File: src/rtl/noc_pkg.sv
// Shared definitions for the router switch allocator.
// Holds the router port count, the port naming enum, the per-output
// arbiter state enum and a small wrap-around index helper.
package noc_pkg;

  localparam int NUM_PORTS = 5;
  localparam int PORT_W    = 3;

  // Router port indices.
  typedef enum logic [PORT_W-1:0] {
    N = 3'd0,
    S = 3'd1,
    E = 3'd2,
    W = 3'd3,
    L = 3'd4
  } port_t;

  // Per-output arbiter state.
  typedef enum logic {
    IDLE   = 1'b0,
    LOCKED = 1'b1
  } arb_state_t;

  // Pointer value after reset: the last port, so the first scan starts at N.
  localparam logic [PORT_W-1:0] RESET_PTR = PORT_W'(NUM_PORTS - 1);

  // (p + step) modulo np, used to walk the round-robin scan order.
  function automatic logic [PORT_W-1:0] wrap_add(input logic [PORT_W-1:0] p,
                                                 input int step,
                                                 input int np);
    int s;
    s = int'(p) + step;
    return PORT_W'(s % np);
  endfunction

endpackage

File: src/rtl/out_arb.sv
// One output port's arbiter: round-robin selection among inputs while IDLE,
// and packet-level locking to a single owner until its tail flit passes.
// Ports:
//   clk, rst        - clock, synchronous active-high reset
//   req_valid_i     - per-input head-of-queue valid
//   req_dest_i      - per-input requested output index
//   req_tail_i      - per-input tail / single-flit marker
//   credit_en_i     - this output has downstream credit
//   gnt_o           - one-hot input granted by this output (0 if none)
//   sel_o           - input index driving this output (0 when not valid)
//   valid_o         - this output carries a flit this cycle
module out_arb
  import noc_pkg::*;
#(
  parameter int NP      = NUM_PORTS,
  parameter int OUT_IDX = 0
) (
  input  logic                      clk,
  input  logic                      rst,
  input  logic [NP-1:0]             req_valid_i,
  input  logic [NP-1:0][PORT_W-1:0] req_dest_i,
  input  logic [NP-1:0]             req_tail_i,
  input  logic                      credit_en_i,
  output logic [NP-1:0]             gnt_o,
  output logic [PORT_W-1:0]         sel_o,
  output logic                      valid_o
);

  localparam logic [PORT_W-1:0] MY_ID = PORT_W'(OUT_IDX);

  arb_state_t          state_q, state_d;
  logic [PORT_W-1:0]   ptr_q, ptr_d;
  logic [PORT_W-1:0]   owner_q, owner_d;

  logic [NP-1:0]       cand_s;
  logic                found_s;
  logic [PORT_W-1:0]   win_s;
  logic                xfer_s;
  logic [PORT_W-1:0]   src_s;

  // Inputs currently asking for this output; out-of-range dests never match.
  always_comb begin
    cand_s = '0;
    for (int i = 0; i < NP; i++) begin
      cand_s[i] = req_valid_i[i] && (req_dest_i[i] == MY_ID);
    end
  end

  // Round-robin pick: first candidate after ptr, wrapping, keeping the earliest hit.
  always_comb begin
    found_s = 1'b0;
    win_s   = '0;
    for (int k = 1; k <= NP; k++) begin
      win_s   = (!found_s && cand_s[wrap_add(ptr_q, k, NP)]) ? wrap_add(ptr_q, k, NP) : win_s;
      found_s = found_s | cand_s[wrap_add(ptr_q, k, NP)];
    end
  end

  // Next-state logic: IDLE arbitrates, LOCKED serves only the owner until its tail.
  always_comb begin
    state_d = state_q;
    ptr_d   = ptr_q;
    owner_d = owner_q;
    xfer_s  = 1'b0;
    src_s   = '0;
    case (state_q)
      IDLE: begin
        if (credit_en_i && found_s) begin
          xfer_s = 1'b1;
          src_s  = win_s;
          if (req_tail_i[win_s]) begin
            ptr_d = win_s;
          end else begin
            state_d = LOCKED;
            owner_d = win_s;
          end
        end else begin
          xfer_s = 1'b0;
        end
      end
      LOCKED: begin
        // A missing owner flit or missing credit simply stalls the lock.
        if (credit_en_i && req_valid_i[owner_q] && (req_dest_i[owner_q] == MY_ID)) begin
          xfer_s = 1'b1;
          src_s  = owner_q;
          if (req_tail_i[owner_q]) begin
            state_d = IDLE;
            ptr_d   = owner_q;
          end else begin
            state_d = LOCKED;
          end
        end else begin
          xfer_s = 1'b0;
        end
      end
      default: begin
        state_d = IDLE;
      end
    endcase
  end

  // Output decode; everything is forced low while reset is held.
  always_comb begin
    gnt_o   = '0;
    sel_o   = '0;
    valid_o = 1'b0;
    if (xfer_s && !rst) begin
      valid_o      = 1'b1;
      sel_o        = src_s;
      gnt_o[src_s] = 1'b1;
    end else begin
      valid_o = 1'b0;
    end
  end

  // State, pointer and owner registers; reset abandons any packet lock.
  always_ff @(posedge clk) begin
    if (rst) begin
      state_q <= IDLE;
      ptr_q   <= RESET_PTR;
      owner_q <= 3'd0;
    end else begin
      state_q <= state_d;
      ptr_q   <= ptr_d;
      owner_q <= owner_d;
    end
  end

endmodule

File: src/rtl/sw_alloc.sv
// Router switch allocator: one out_arb per output port, with the per-output
// grants merged into a per-input grant vector.
// Ports:
//   clk, rst        - clock, synchronous active-high reset
//   req_valid_i     - input i has a head-of-queue flit
//   req_dest_i      - output requested by input i (5..7 never granted)
//   req_tail_i      - flit at input i is a tail or single-flit packet
//   credit_en_i     - output o has downstream credit
//   gnt_o           - flit at input i advances this cycle
//   xbar_sel_o      - input index driving output o (0 when idle)
//   xbar_valid_o    - output o carries a flit this cycle
//   credit_decr_o   - consume one credit of output o (same as xbar_valid_o)
module sw_alloc #(
  parameter int NUM_PORTS = noc_pkg::NUM_PORTS
) (
  input  logic                               clk,
  input  logic                               rst,
  input  logic [NUM_PORTS-1:0]               req_valid_i,
  input  logic [NUM_PORTS-1:0][2:0]          req_dest_i,
  input  logic [NUM_PORTS-1:0]               req_tail_i,
  input  logic [NUM_PORTS-1:0]               credit_en_i,
  output logic [NUM_PORTS-1:0]               gnt_o,
  output logic [NUM_PORTS-1:0][2:0]          xbar_sel_o,
  output logic [NUM_PORTS-1:0]               xbar_valid_o,
  output logic [NUM_PORTS-1:0]               credit_decr_o
);

  import noc_pkg::*;

  // arb_gnt_s[o][i]: output o grants input i.
  logic [NUM_PORTS-1:0][NUM_PORTS-1:0] arb_gnt_s;

  for (genvar o = 0; o < NUM_PORTS; o++) begin : g_out
    out_arb #(
      .NP      (NUM_PORTS),
      .OUT_IDX (o)
    ) u_arb (
      .clk         (clk),
      .rst         (rst),
      .req_valid_i (req_valid_i),
      .req_dest_i  (req_dest_i),
      .req_tail_i  (req_tail_i),
      .credit_en_i (credit_en_i[o]),
      .gnt_o       (arb_gnt_s[o]),
      .sel_o       (xbar_sel_o[o]),
      .valid_o     (xbar_valid_o[o])
    );
  end

  // An input requests exactly one output, so OR-ing the per-output grants is exclusive.
  always_comb begin
    gnt_o = '0;
    for (int o = 0; o < NUM_PORTS; o++) begin
      gnt_o = gnt_o | arb_gnt_s[o];
    end
  end

  assign credit_decr_o = xbar_valid_o;

endmodule

File: config.mk
export PLATFORM = ihp-sg13g2
export DESIGN_NAME = sw_alloc
export DESIGN_NICKNAME = d
export VERILOG_FILES = /design/src/rtl/noc_pkg.sv /design/src/rtl/out_arb.sv /design/src/rtl/sw_alloc.sv
export SDC_FILE = /design/constraint.sdc
export NUM_CORES = 1
export LEC_CHECK = 0
export BUFFER_PORTS_ARGS = -buffer_cell sg13g2_buf_2
export CAP_MARGIN = 10
export CELL_PAD_IN_SITES_DETAIL_PLACEMENT = 0
export CELL_PAD_IN_SITES_GLOBAL_PLACEMENT = 1
export CORE_MARGIN = 17
export CORE_UTILIZATION = 35
export DETAILED_ROUTE_END_ITERATION = 16
export GPL_ROUTABILITY_DRIVEN = 0
export PLACE_DENSITY_LB_ADDON = 0.1
export SLEW_MARGIN = 20
export SYNTH_ARGS = -nofsm -noshare
export SYNTH_HDL_FRONTEND = slang
export SYNTH_SLANG_ARGS = --single-unit
File: constraint.sdc
create_clock -name clk -period 3.8 [get_ports clk]
set_clock_uncertainty 0.2 [all_clocks]
set_input_delay 0.76 -clock clk [delete_from_list [all_inputs] [get_ports clk]]
set_output_delay 0.76 -clock clk [all_outputs]
set_load 0.02 [all_outputs]
==> results of run 1 <==
[sequential cells by signal, indices dropped and copies added (netlist names)]
register	count
g_out.u_arb.ptr_q	15
g_out.u_arb.owner_q	15
g_out.u_arb.state_q	5
[cell type report]
type                            instances  area [um2]  share of cell area
Sequential cell                        35        1710               0.116
Clock inverter                          5        27.2             0.00183
Inverter                               45         250              0.0169
Multi-Input combinational cell        967       10100               0.683
Clock buffer                            9         212              0.0143
Tie cell                               35         254              0.0171
Timing Repair Buffer                  269        2250               0.152
[routing by layer]
metal / wire (um) / part of all wire
Metal2: 19300 / 0.48
Metal3: 19200 / 0.47
Metal5: 67 / 0.0017
Metal4: 1950 / 0.048
[worst register-to-register path, stage by stage (launching register included)]
cell and delay (ns):
sg13g2_dfrbpq_1 0.23, sg13g2_buf_1 0.17, sg13g2_nor2b_1 0.29, sg13g2_a22oi_1 0.14
sg13g2_a221oi_1 0.19, sg13g2_buf_2 0.16, sg13g2_mux2_1 0.17, sg13g2_a221oi_1 0.13
sg13g2_o21ai_1 0.15, sg13g2_buf_1 0.13, sg13g2_mux2_1 0.14, sg13g2_o21ai_1 0.15
sg13g2_nand3_1 0.27, sg13g2_mux2_1 0.19, sg13g2_nor2b_1 0.10
[cell families after synthesis]
logic type                count (synthesis)
AOI/OAI and AO/OA                       335
xor gates and xnor gates                  1
buffers and inverters                   194
DFF                                      35
muxes                                    58
other                                     1
and+or+nand+nor                         573
[power groups by stage]
stage               registers, mW  logic (mW)  clock network, mW
floorplan                   0.671        2.04                  0
global placement            0.771        2.52                  0
detailed placement          0.768        2.49                  0
CTS                         0.763        2.50              0.331
global route                0.780        2.88              0.347
finish                      0.764        2.63              0.321
[through the flow]
| stage | power (mW) | utilization | instance area (um2) |
|---|---|---|---|
| after global routing | 4.01 | 0.394 | 14800 |
| after global placement | 3.29 | 0.375 | 14100 |
| final | 3.72 | 0.394 | 14800 |
| after detailed placement | 3.26 | 0.375 | 14100 |
| after CTS | 3.60 | 0.381 | 14400 |
| after floorplan | 2.71 | - | 13700 |
[layout by cell type, fill, tap and decap left out, types with 4 or more instances in the layout]
| cell | count |
|---|---|
| sg13g2_nor2b_1 | 34 |
| sg13g2_mux4_1 | 13 |
| sg13g2_a22oi_1 | 45 |
| sg13g2_nand2_1 | 79 |
| sg13g2_nor3_2 | 8 |
| sg13g2_mux2_1 | 44 |
| sg13g2_nor2_2 | 15 |
| sg13g2_or2_1 | 22 |
| sg13g2_tiehi | 35 |
| sg13g2_nand3_1 | 50 |
| sg13g2_nand2_2 | 14 |
| sg13g2_nand2b_2 | 5 |
| sg13g2_a221oi_1 | 50 |
| sg13g2_nor2b_2 | 9 |
| sg13g2_a21oi_1 | 95 |
| sg13g2_nor2_1 | 124 |
| sg13g2_buf_2 | 86 |
| sg13g2_a21o_1 | 24 |
| sg13g2_nor4_2 | 6 |
| sg13g2_and4_1 | 6 |
| sg13g2_buf_8 | 16 |
| sg13g2_and3_1 | 9 |
| sg13g2_buf_1 | 172 |
| sg13g2_o21ai_1 | 118 |
| sg13g2_nor3_1 | 39 |
| sg13g2_nand4_1 | 22 |
| sg13g2_inv_1 | 47 |
| sg13g2_dfrbpq_1 | 35 |
| sg13g2_nor4_1 | 31 |
| sg13g2_nand2b_1 | 36 |
| sg13g2_and2_1 | 44 |
| sg13g2_nand3b_1 | 9 |
| sg13g2_buf_4 | 4 |
[what timing repair did]
item                                    in CTS  in global routing
cloned                                       0                  0
setup buffers                                0                 37
endpoints found under the setup margin       3                 15
pin swaps                                    0                 35
gates resized for setup                      1                 39
[final timing paths]
check,start,endpoint,slack [ns],cells after the start
min reg2reg,g_out[0].u_arb.ptr_q[1],g_out[0].u_arb.ptr_q[1],0.14,2
max,req_dest_i[11],gnt_o[3],0.14,17
min,g_out[0].u_arb.ptr_q[1],g_out[0].u_arb.ptr_q[1],0.14,2
max reg2reg,g_out[2].u_arb.ptr_q[0],g_out[2].u_arb.owner_q[1],0.86,14
==> metrics, run 1 <==
critical path cell sequence buf_2 > nand3b_1 > buf_2 > nor4_2 > buf_1 > a221oi_1 > o21ai_1 > and2_2 > nor4_2 > nor4_2 > inv_1 > a22oi_1 > buf_8 > nor3_2 > a221oi_1 > nand2_1 > buf_2; maximum number of pins on one net before global-route repair 9; Cell Rows 51; CTS tree built; simple logic cell fraction of the synthesized area 0.389; Compound-Gate Fraction of Synth Area 0.259; fin crit share 0.964; portion of synthesized cell area occupied by the leading cell type 0.127; Pleak 1460 nW; placeable core region 37700 um2; largest delay contributor family on the critical path simple AND/OR/NAND/NOR gates; Max-Slew Margin vs Limit 0.861; Fin. Hold Viols 0; NetSw 1.78 mW; crit-path max FO 4; # diodes 0; mean routed wirelength per cell 29.7 um; clock root buffer master sg13g2_buf_8; cell type with the highest aggregate area in the netlist sg13g2_dfrbpq_1; Slowest-stage cell, CP sg13g2_nor4_2; Clock Pin Slew Worst Setup and Hold Paths 0.03 ns; mean number of vias per cell 6.83; fraction of synthesized cell area in xor and xnor cells 0.00108; Gate power share 0.708; Area Growth Syn to Fin 10.3%; first-pass GRT wire length 61400 um; remaining global-route overflow 0; insertion delay of the later-clocked pin in the worst-skew pair 0.19 ns; setup total negative slack 0 ns; area of the die 52900 um2; detailed placer's ending HPWL 32500 um; critical path data required time 2.84 ns; Well-Tap Cells 0; setup slack after placement -0.00547 ns; most used flip-flop cell after synthesis sg13g2_dfrbpq_1; drt first pass iters 5; mean instance size in the synthesized netlist 11.2 um2; maximum single-stage delay on the critical path 0.23 ns; post-synthesis sequential area ratio 0.127; multiplexer share of the synthesized area 0.0976; element type at the critical path end primary output; Metal4 usage 0.00140; crit path time final 3.66 ns; slew at the pin closest to its max-slew limit 0.348 ns; internal power 1.94 mW; overall die width 230 um; TritonCTS buffer count 9; worst setup path class primary input to primary output; number of levels in the clock H-tree 3; total setup violations reported at the end of the flow 0; drt first-iter violations 704; initial core utilization 0.357; total routing resource utilization after global routing 0.100; gr busiest metal Metal2; initial antenna violation count 0; final slew viol count 0; startpoint type of the worst setup path primary input; Critical path buffers and inverters 6; Post-Synthesis Cells 1197; net switching share of the total power 0.477; outcome complete, no violations; boundary pin count 62; summed instance area of the synthesized netlist 13500 um2; Crit path arrival time 2.70 ns; min setup slack post-route 0.138 ns; worst hold-check slack 0.142 ns; global-route track usage on Metal3 0.171; number of register bits inferred by synthesis 35; leading cell types by count after synthesis sg13g2_nor2_1, sg13g2_o21ai_1, sg13g2_a21oi_1, sg13g2_nand2_1, sg13g2_buf_1; fin cells 1365; total of warnings raised by yosys 1; setup repair after global routing missed its margin true; buffers added on ports 61; Filler cells 2594; number of placed cells counting well taps 1314; net count of the finished layout 1394; floorplan die height 230 um; synth top area cells sg13g2_dfrbpq_1, sg13g2_o21ai_1, sg13g2_nor2_1, sg13g2_a21oi_1, sg13g2_mux2_1; Metal2 usage 0.235; power density over the cells 251 nW/um2; IR drop worst, VDD 3450 uV; number of global-route vias before repair 9084; clk sinks 35; distinct cell type count after synthesis 39; total via count in the routed design 9320; ANT nets after route 0; max-fanout violation count 0; class of the worst hold path flip-flop to flip-flop; remaining design rule violation count 0; Fmax achieved 273 MHz; number of buffers inserted for hold repair after clock tree synthesis 0; maximum clock path buffer count 2; most numerous cell in the Yosys netlist sg13g2_nor2_1; layout cell share with drive strength beyond 1 0.128; count of maximum capacitance violations 0; fraction of power consumed by the clock network 0.086; final wirelength 40500 um; power share of the sequential group 0.205; largest family of logic cells by synthesized area simple AND/OR/NAND/NOR gates
No activity file was read; power rests on OpenSTA's default activity.
==> inputs of run 2 (changes only) <==
==> constraint.sdc (replaced) <==
create_clock -name clk -period 3.8 [get_ports clk]
set_clock_uncertainty 0.2 [all_clocks]
set_input_delay 0.76 -clock clk [delete_from_list [all_inputs] [get_ports clk]]
set_output_delay 0.76 -clock clk [all_outputs]
set_load 0.1 [all_outputs]
==> metrics, run 2 (same netlist as run 1, synthesis figures left out) <==
max-fanout violation count 0 (unchanged); critical path cell sequence buf_16 > nand2b_1 > buf_4 > buf_8 > o21ai_1 > a21oi_2 > a221oi_1 > and2_2 > nor4_2 > nor4_2 > inv_1 > a22oi_1 > buf_8 > nor3_1 > a221oi_1 > nand2_2 > buf_16; setup repair after global routing missed its margin true; initial core utilization 0.357 (unchanged); initial antenna violation count 0 (unchanged); power density over the cells 262 nW/um2 (+4.4%); maximum number of pins on one net before global-route repair 9 (unchanged); total via count in the routed design 9746 (+4.6%); remaining global-route overflow 0 (unchanged); final std cell area, no fill 17100 um2 (+15%); most frequent cells in the layout sg13g2_buf_1, sg13g2_o21ai_1, sg13g2_nor2_1, sg13g2_a21oi_1, sg13g2_nand2_1; layout cell share with drive strength beyond 1 0.156 (+0.0273); Max-Slew Margin vs Limit 0.860 (about the same); placeable core region 37700 um2 (unchanged); mean routed wirelength per cell 28.5 um (-4.0%); remaining design rule violation count 0 (unchanged); number of levels in the clock H-tree 3 (unchanged); final slew viol count 0 (unchanged); CTS tree built; slew at the pin closest to its max-slew limit 0.350 ns (+0.00205 ns); critical path data required time 2.84 ns (about the same); drt first-iter violations 740 (+5.1%); TritonCTS buffer count 9 (unchanged); Pleak 1370 nW (-6.4%); number of buffers inserted for hold repair after clock tree synthesis 0 (unchanged); startpoint type of the worst setup path primary input; mean number of vias per cell 6.65 (-2.6%); largest delay contributor family on the critical path compound AO/OA/AOI/OAI gates; Largest regs g_out.u_arb.owner_q: 15 flops, g_out.u_arb.ptr_q: 15 flops, g_out.u_arb.state_q: 5 flops; first-pass GRT wire length 62400 um (+1.6%); maximum clock path buffer count 2 (unchanged); net count of the finished layout 1495 (+7.2%); detailed placer's ending HPWL 33700 um (+3.5%); Crit path arrival time 2.84 ns (+0.14 ns); IR drop worst, VDD 2880 uV (-17%); element type at the critical path end primary output; clk sinks 35 (unchanged); Filler cells 2487 (-4.1%); Critical path buffers and inverters 6 (unchanged); outcome complete, no violations; routed wl Metal3 19500 um (+1.9%); Levels on crit path 17 (unchanged); final wirelength 41700 um (+3.1%); buffers added on ports 61 (unchanged); CP Launch Point req_dest_i[5]; setup total negative slack 0 ns (unchanged); Slowest-stage cell, CP sg13g2_a221oi_1; depth of the worst register-to-register path 16 (+2); drt first pass iters 5 (unchanged); Clock Pin Slew Worst Setup and Hold Paths 0.04 ns (about the same); number of global-route vias before repair 9368 (+3.1%); ANT nets after route 0 (unchanged); worst setup path class primary input to primary output; endpoint of the lowest-slack register-to-register path g_out[1].u_arb.ptr_q[0]; count of maximum capacitance violations 0 (unchanged); area used by multi-input combinational logic 10300 um2 (+1.4%); boundary pin count 62 (unchanged); clock root buffer master sg13g2_buf_8; total routing resource utilization after global routing 0.101 (+0.000880); Reg2Reg Setup Slack 0.75 ns (-0.11 ns); overall die width 230 um (unchanged); class of the worst hold path flip-flop to flip-flop; worst setup path endpoint gnt_o[3]; top metal layer carrying routed signals Metal4; Area Growth Syn to Fin 27.0%; Metal2 Wirelength 20100 um (+4.3%); area of the die 52900 um2 (unchanged); Cell Rows 51 (unchanged); most frequent standard cell in the layout excluding fill and tap cells sg13g2_buf_1; Placed Area 15900 um2 (+12%); maximum single-stage delay on the critical path 0.25 ns (+0.02 ns); startpoint of the worst-slack reg-to-reg timing path g_out[1].u_arb.ptr_q[2]; total setup violations reported at the end of the flow 0 (unchanged); Fin. Hold Viols 0 (unchanged); Fmax achieved 263 MHz (-3.6%); Well-Tap Cells 0 (unchanged); floorplan die height 230 um (unchanged); fin crit share 1.00 (+0.0361); # diodes 0 (unchanged); crit path time final 3.80 ns (+0.137 ns); crit-path max FO 6 (+2); register cell area after layout 1710 um2 (unchanged); insertion delay of the later-clocked pin in the worst-skew pair 0.19 ns (about the same); Detail Route Metal4 WL 2080 um (+6.5%)
-- run 2: how the worst min path moves through the flow --
stage,slack [ns],start,depth (start not counted),to
floorplan,0.19,g_out[3].u_arb.owner_q[0],3,g_out[3].u_arb.owner_q[0]
global placement,0.09,g_out[1].u_arb.state_q,2,g_out[1].u_arb.state_q
detailed placement,0.10,g_out[1].u_arb.state_q,2,g_out[1].u_arb.state_q
CTS,0.11,g_out[1].u_arb.state_q,2,g_out[1].u_arb.state_q
global route,0.13,g_out[1].u_arb.state_q,2,g_out[1].u_arb.state_q
finish,0.12,g_out[1].u_arb.state_q,2,g_out[1].u_arb.state_q
-- run 2: final cells by class --
class	count	area share
clock buffer	9	0.0124
clock inverter	5	0.00159
inverter	45	0.0148
multi-input combinational	967	0.601
sequential	35	0.100
tie	35	0.0149
timing repair buffer	370	0.255
-- run 2: worst reg2reg max path: cells and delay by family (launching register included) --
kind	cells	stage delay, ns
AOI/OAI and AO/OA	5	0.80
muxes	2	0.38
DFF	1	0.25
and+or+nand+nor	5	0.66
buffers and inverters	4	0.61
-- run 2: timing repair --
| item | in CTS | in global routing |
|---|---|---|
| pin swaps | 8 | 72 |
| setup buffers | 4 | 58 |
| endpoints found under the hold margin | 0 | 0 |
| setup endpoints to repair | 7 | 17 |
| resized for setup | 5 | 82 |
-- run 2: through the flow --
step	utilization	instances	hold slack (ns)	power [mW]	setup slack, ns
global route	0.454	1466	0.126	4.77	-0.130
CTS	0.429	1409	0.111	4.29	0.00319
finish	0.454	1466	0.117	4.47	0.00120
detailed placement	0.421	1392	0.100	3.94	-0.103
floorplan	-	1231	0.192	2.98	-0.381
global placement	0.421	1392	0.0928	3.96	-0.133
-- run 2: power breakdown --
part	switching, mW	internal, mW
logic	1.87	1.51
registers	0.121	0.651
clock network	0.142	0.178
-- run 2: layer usage --
metal | global-route usage | vias up
Metal5 | 0 | -
Metal4 | 0.000165 | 0
Metal3 | 0.172 | 376
Metal2 | 0.239 | 4578
Metal1 | - | 4792
==> inputs of run 3 (changes only) <==
Settings changed: ABC_AREA set to 1.
==> metrics, run 3 <==
outcome complete, no violations; mean number of vias per cell 5.68 (-15%); floorplan die height 216 um (-6.1%); net count of the finished layout 1429 (-4.4%); most numerous cell in the Yosys netlist sg13g2_nand2_1; Fin. Hold Viols 0 (unchanged); Max-Slew Margin vs Limit 0.861 (+0.000927); cell type with the highest aggregate area in the netlist sg13g2_nand2_1; overall die width 216 um (-6.1%); worst hold-check slack 0.163 ns (+0.0458 ns); clock root buffer master sg13g2_buf_8; total of warnings raised by yosys 1 (unchanged); Clock Pin Slew Worst Setup and Hold Paths 0.03 ns (about the same); Reg2Reg Setup Slack 1.20 ns (+0.45 ns); summed instance area of the synthesized netlist 11600 um2 (-14%); crit path time final 3.62 ns (-0.182 ns); final std cell area, no fill 13300 um2 (-22%); boundary pin count 62 (unchanged); Placed Area 12700 um2 (-20%); buffers added on ports 61 (unchanged); # diodes 0 (unchanged); Area Growth Syn to Fin 14.5%; IR drop worst, VDD 5780 uV (+100%); critical path data required time 2.84 ns (about the same); setup repair after global routing missed its margin true; most frequent cells in the layout sg13g2_nand2_1, sg13g2_inv_1, sg13g2_nand3_1, sg13g2_nor2_1, sg13g2_buf_1; fin crit share 0.952 (-0.0479); number of global-route vias before repair 7653 (-18%); Post-Synthesis Cells 1243 (+3.8%); post-synthesis sequential area ratio 0.148 (+0.0205); total via count in the routed design 7953 (-18%); total setup violations reported at the end of the flow 0 (unchanged); sum of internal, switching and leakage power 4.52 mW (+1.2%); critical path cell sequence buf_2 > inv_1 > nor2_2 > nand3_1 > buf_4 > nand2_1 > nand3_1 > nand3_1 > nand2_2 > nand3_1 > nor2_2 > inv_1 > o21ai_1 > inv_2 > nor2_2 > nor3_2 > buf_1 > nand2_1 > inv_1 > a22oi_1 > nand3_1 > buf_4 > buf_16; Fmax achieved 276 MHz (+5.0%); cell occurring most often along the worst timing path sg13g2_nand3_1; number of register bits inferred by synthesis 35 (unchanged); remaining design rule violation count 0 (unchanged); power density over the cells 341 nW/um2 (+30%); setup slack after placement -0.0594 ns (+0.0433 ns); crit-path max FO 4 (-2); most frequent standard cell in the layout excluding fill and tap cells sg13g2_nand2_1; class of the worst hold path flip-flop to flip-flop; Well-Tap Cells 0 (unchanged); element type at the critical path end primary output; total routing resource utilization after global routing 0.0895 (-0.0117); startpoint type of the worst setup path primary input; maximum number of pins on one net before global-route repair 9 (unchanged); fin cells 1400 (-4.5%); CTS tree built; distinct cell type count after synthesis 33 (-15%); worst setup path class primary input to primary output; maximum clock path buffer count 2 (unchanged); Pleak 1200 nW (-12%); mean routed wirelength per cell 22.2 um (-22%); setup total negative slack 0 ns (unchanged); layout cell share with drive strength beyond 1 0.146 (-0.00981); count of maximum capacitance violations 0 (unchanged); number of levels in the clock H-tree 3 (unchanged); number of placed cells counting well taps 1363 (-2.1%); slew at the pin closest to its max-slew limit 0.348 ns (-0.00233 ns); most used flip-flop cell after synthesis sg13g2_dfrbpq_1; min setup slack post-route 0.183 ns (+0.182 ns); drt first pass iters 4 (-1); initial antenna violation count 0 (unchanged); Crit path arrival time 2.66 ns (-0.18 ns); remaining global-route overflow 0 (unchanged); max-fanout violation count 0 (unchanged); synth top area cells sg13g2_nand2_1, sg13g2_dfrbpq_1, sg13g2_nand3_1, sg13g2_nor2_1, sg13g2_inv_1; portion of synthesized cell area occupied by the leading cell type 0.208 (+0.0811); placeable core region 32200 um2 (-14%); Cell Rows 47 (-7.8%); TritonCTS buffer count 9 (unchanged); Largest regs g_out.u_arb.owner_q: 15 flops, g_out.u_arb.ptr_q: 15 flops, g_out.u_arb.state_q: 5 flops; final core utilization 0.412 (-0.0417); number of buffers inserted for hold repair after clock tree synthesis 0 (unchanged); maximum single-stage delay on the critical path 0.16 ns (-0.09 ns); first-pass GRT wire length 48100 um (-23%); area of the die 46700 um2 (-12%); final slew viol count 0 (unchanged); drt first-iter violations 430 (-42%); mean instance size in the synthesized netlist 9.33 um2 (-17%); leading cell types by count after synthesis sg13g2_nand2_1, sg13g2_inv_1, sg13g2_nor2_1, sg13g2_nand3_1, sg13g2_a21oi_1; insertion delay of the later-clocked pin in the worst-skew pair 0.19 ns (about the same); initial core utilization 0.360 (+0.00229); Slowest-stage cell, CP sg13g2_o21ai_1; detailed placer's ending HPWL 26200 um (-22%); clk sinks 35 (unchanged); ANT nets after route 0 (unchanged); final wirelength 31000 um (-26%)
[run 3: cell types whose count changed in the layout (fill, tap and decap cells not counted), sizes merged, moves of 22 or more]
cell and delta:
a221oi -48, a22oi -38, nor2 +32, nor4 -36, or2 -24, buf -200, a21o -22, inv +126
o21ai -56, mux2 -45, and2 -37, nand2 +272, nand3 +90, nor3 -22
[run 3: what timing repair did]
item | 4_1_cts | 5_1_grt
pin swaps | 0 | 16
endpoints found under the setup margin | 4 | 16
setup buffers | 0 | 24
resized for setup | 1 | 33
[run 3: final timing paths]
path,cells past startpoint,endpoint,from
setup / recovery,23,gnt_o[3],req_valid_i[2]
setup reg to reg,19,g_out[4].u_arb.owner_q[0],g_out[4].u_arb.ptr_q[2]
hold reg to reg,2,g_out[0].u_arb.owner_q[0],g_out[0].u_arb.owner_q[0]
hold / removal,2,g_out[0].u_arb.owner_q[0],g_out[0].u_arb.owner_q[0]
[run 3: final cells by class]
class | count | area [um2]
Inverter | 171 | 971
Clock buffer | 9 | 212
Fill cell | 2280 | 19000
Clock inverter | 5 | 27.2
Timing Repair Buffer | 170 | 1650
Tie cell | 35 | 254
Multi-Input combinational cell | 975 | 8450
Sequential cell | 35 | 1710
[run 3: cell families (layout without fill, tap and decap cells)]
family,after synthesis,count (layout),synth area share
AOI/OAI and AO/OA,161,161,0.131
xor gates and xnor gates,10,10,0.0125
buffers and inverters,232,355,0.136
DFF,35,35,0.148
other,1,35,0.000626
and+or+nand+nor,804,804,0.572
[run 3: power by group]
part | switching [mW] | internal [mW]
Clock | 0.133 | 0.178
Sequential | 0.101 | 0.652
Combinational | 2.24 | 1.22
[run 3: per-layer routing]
metal   up-vias  GRT usage  wire length (um)
Metal5        -          0                 0
Metal4        2    0.00199              1180
Metal3      182      0.146             14000
Metal2     3559      0.217             15900
Metal1     4210          -                 -
[run 3: critical path, delay by kind of cell]
family / cells / cell delay (ns)
and+or+nand+nor: 12 / 0.95
buffers and inverters: 9 / 0.69
AOI/OAI and AO/OA: 2 / 0.28
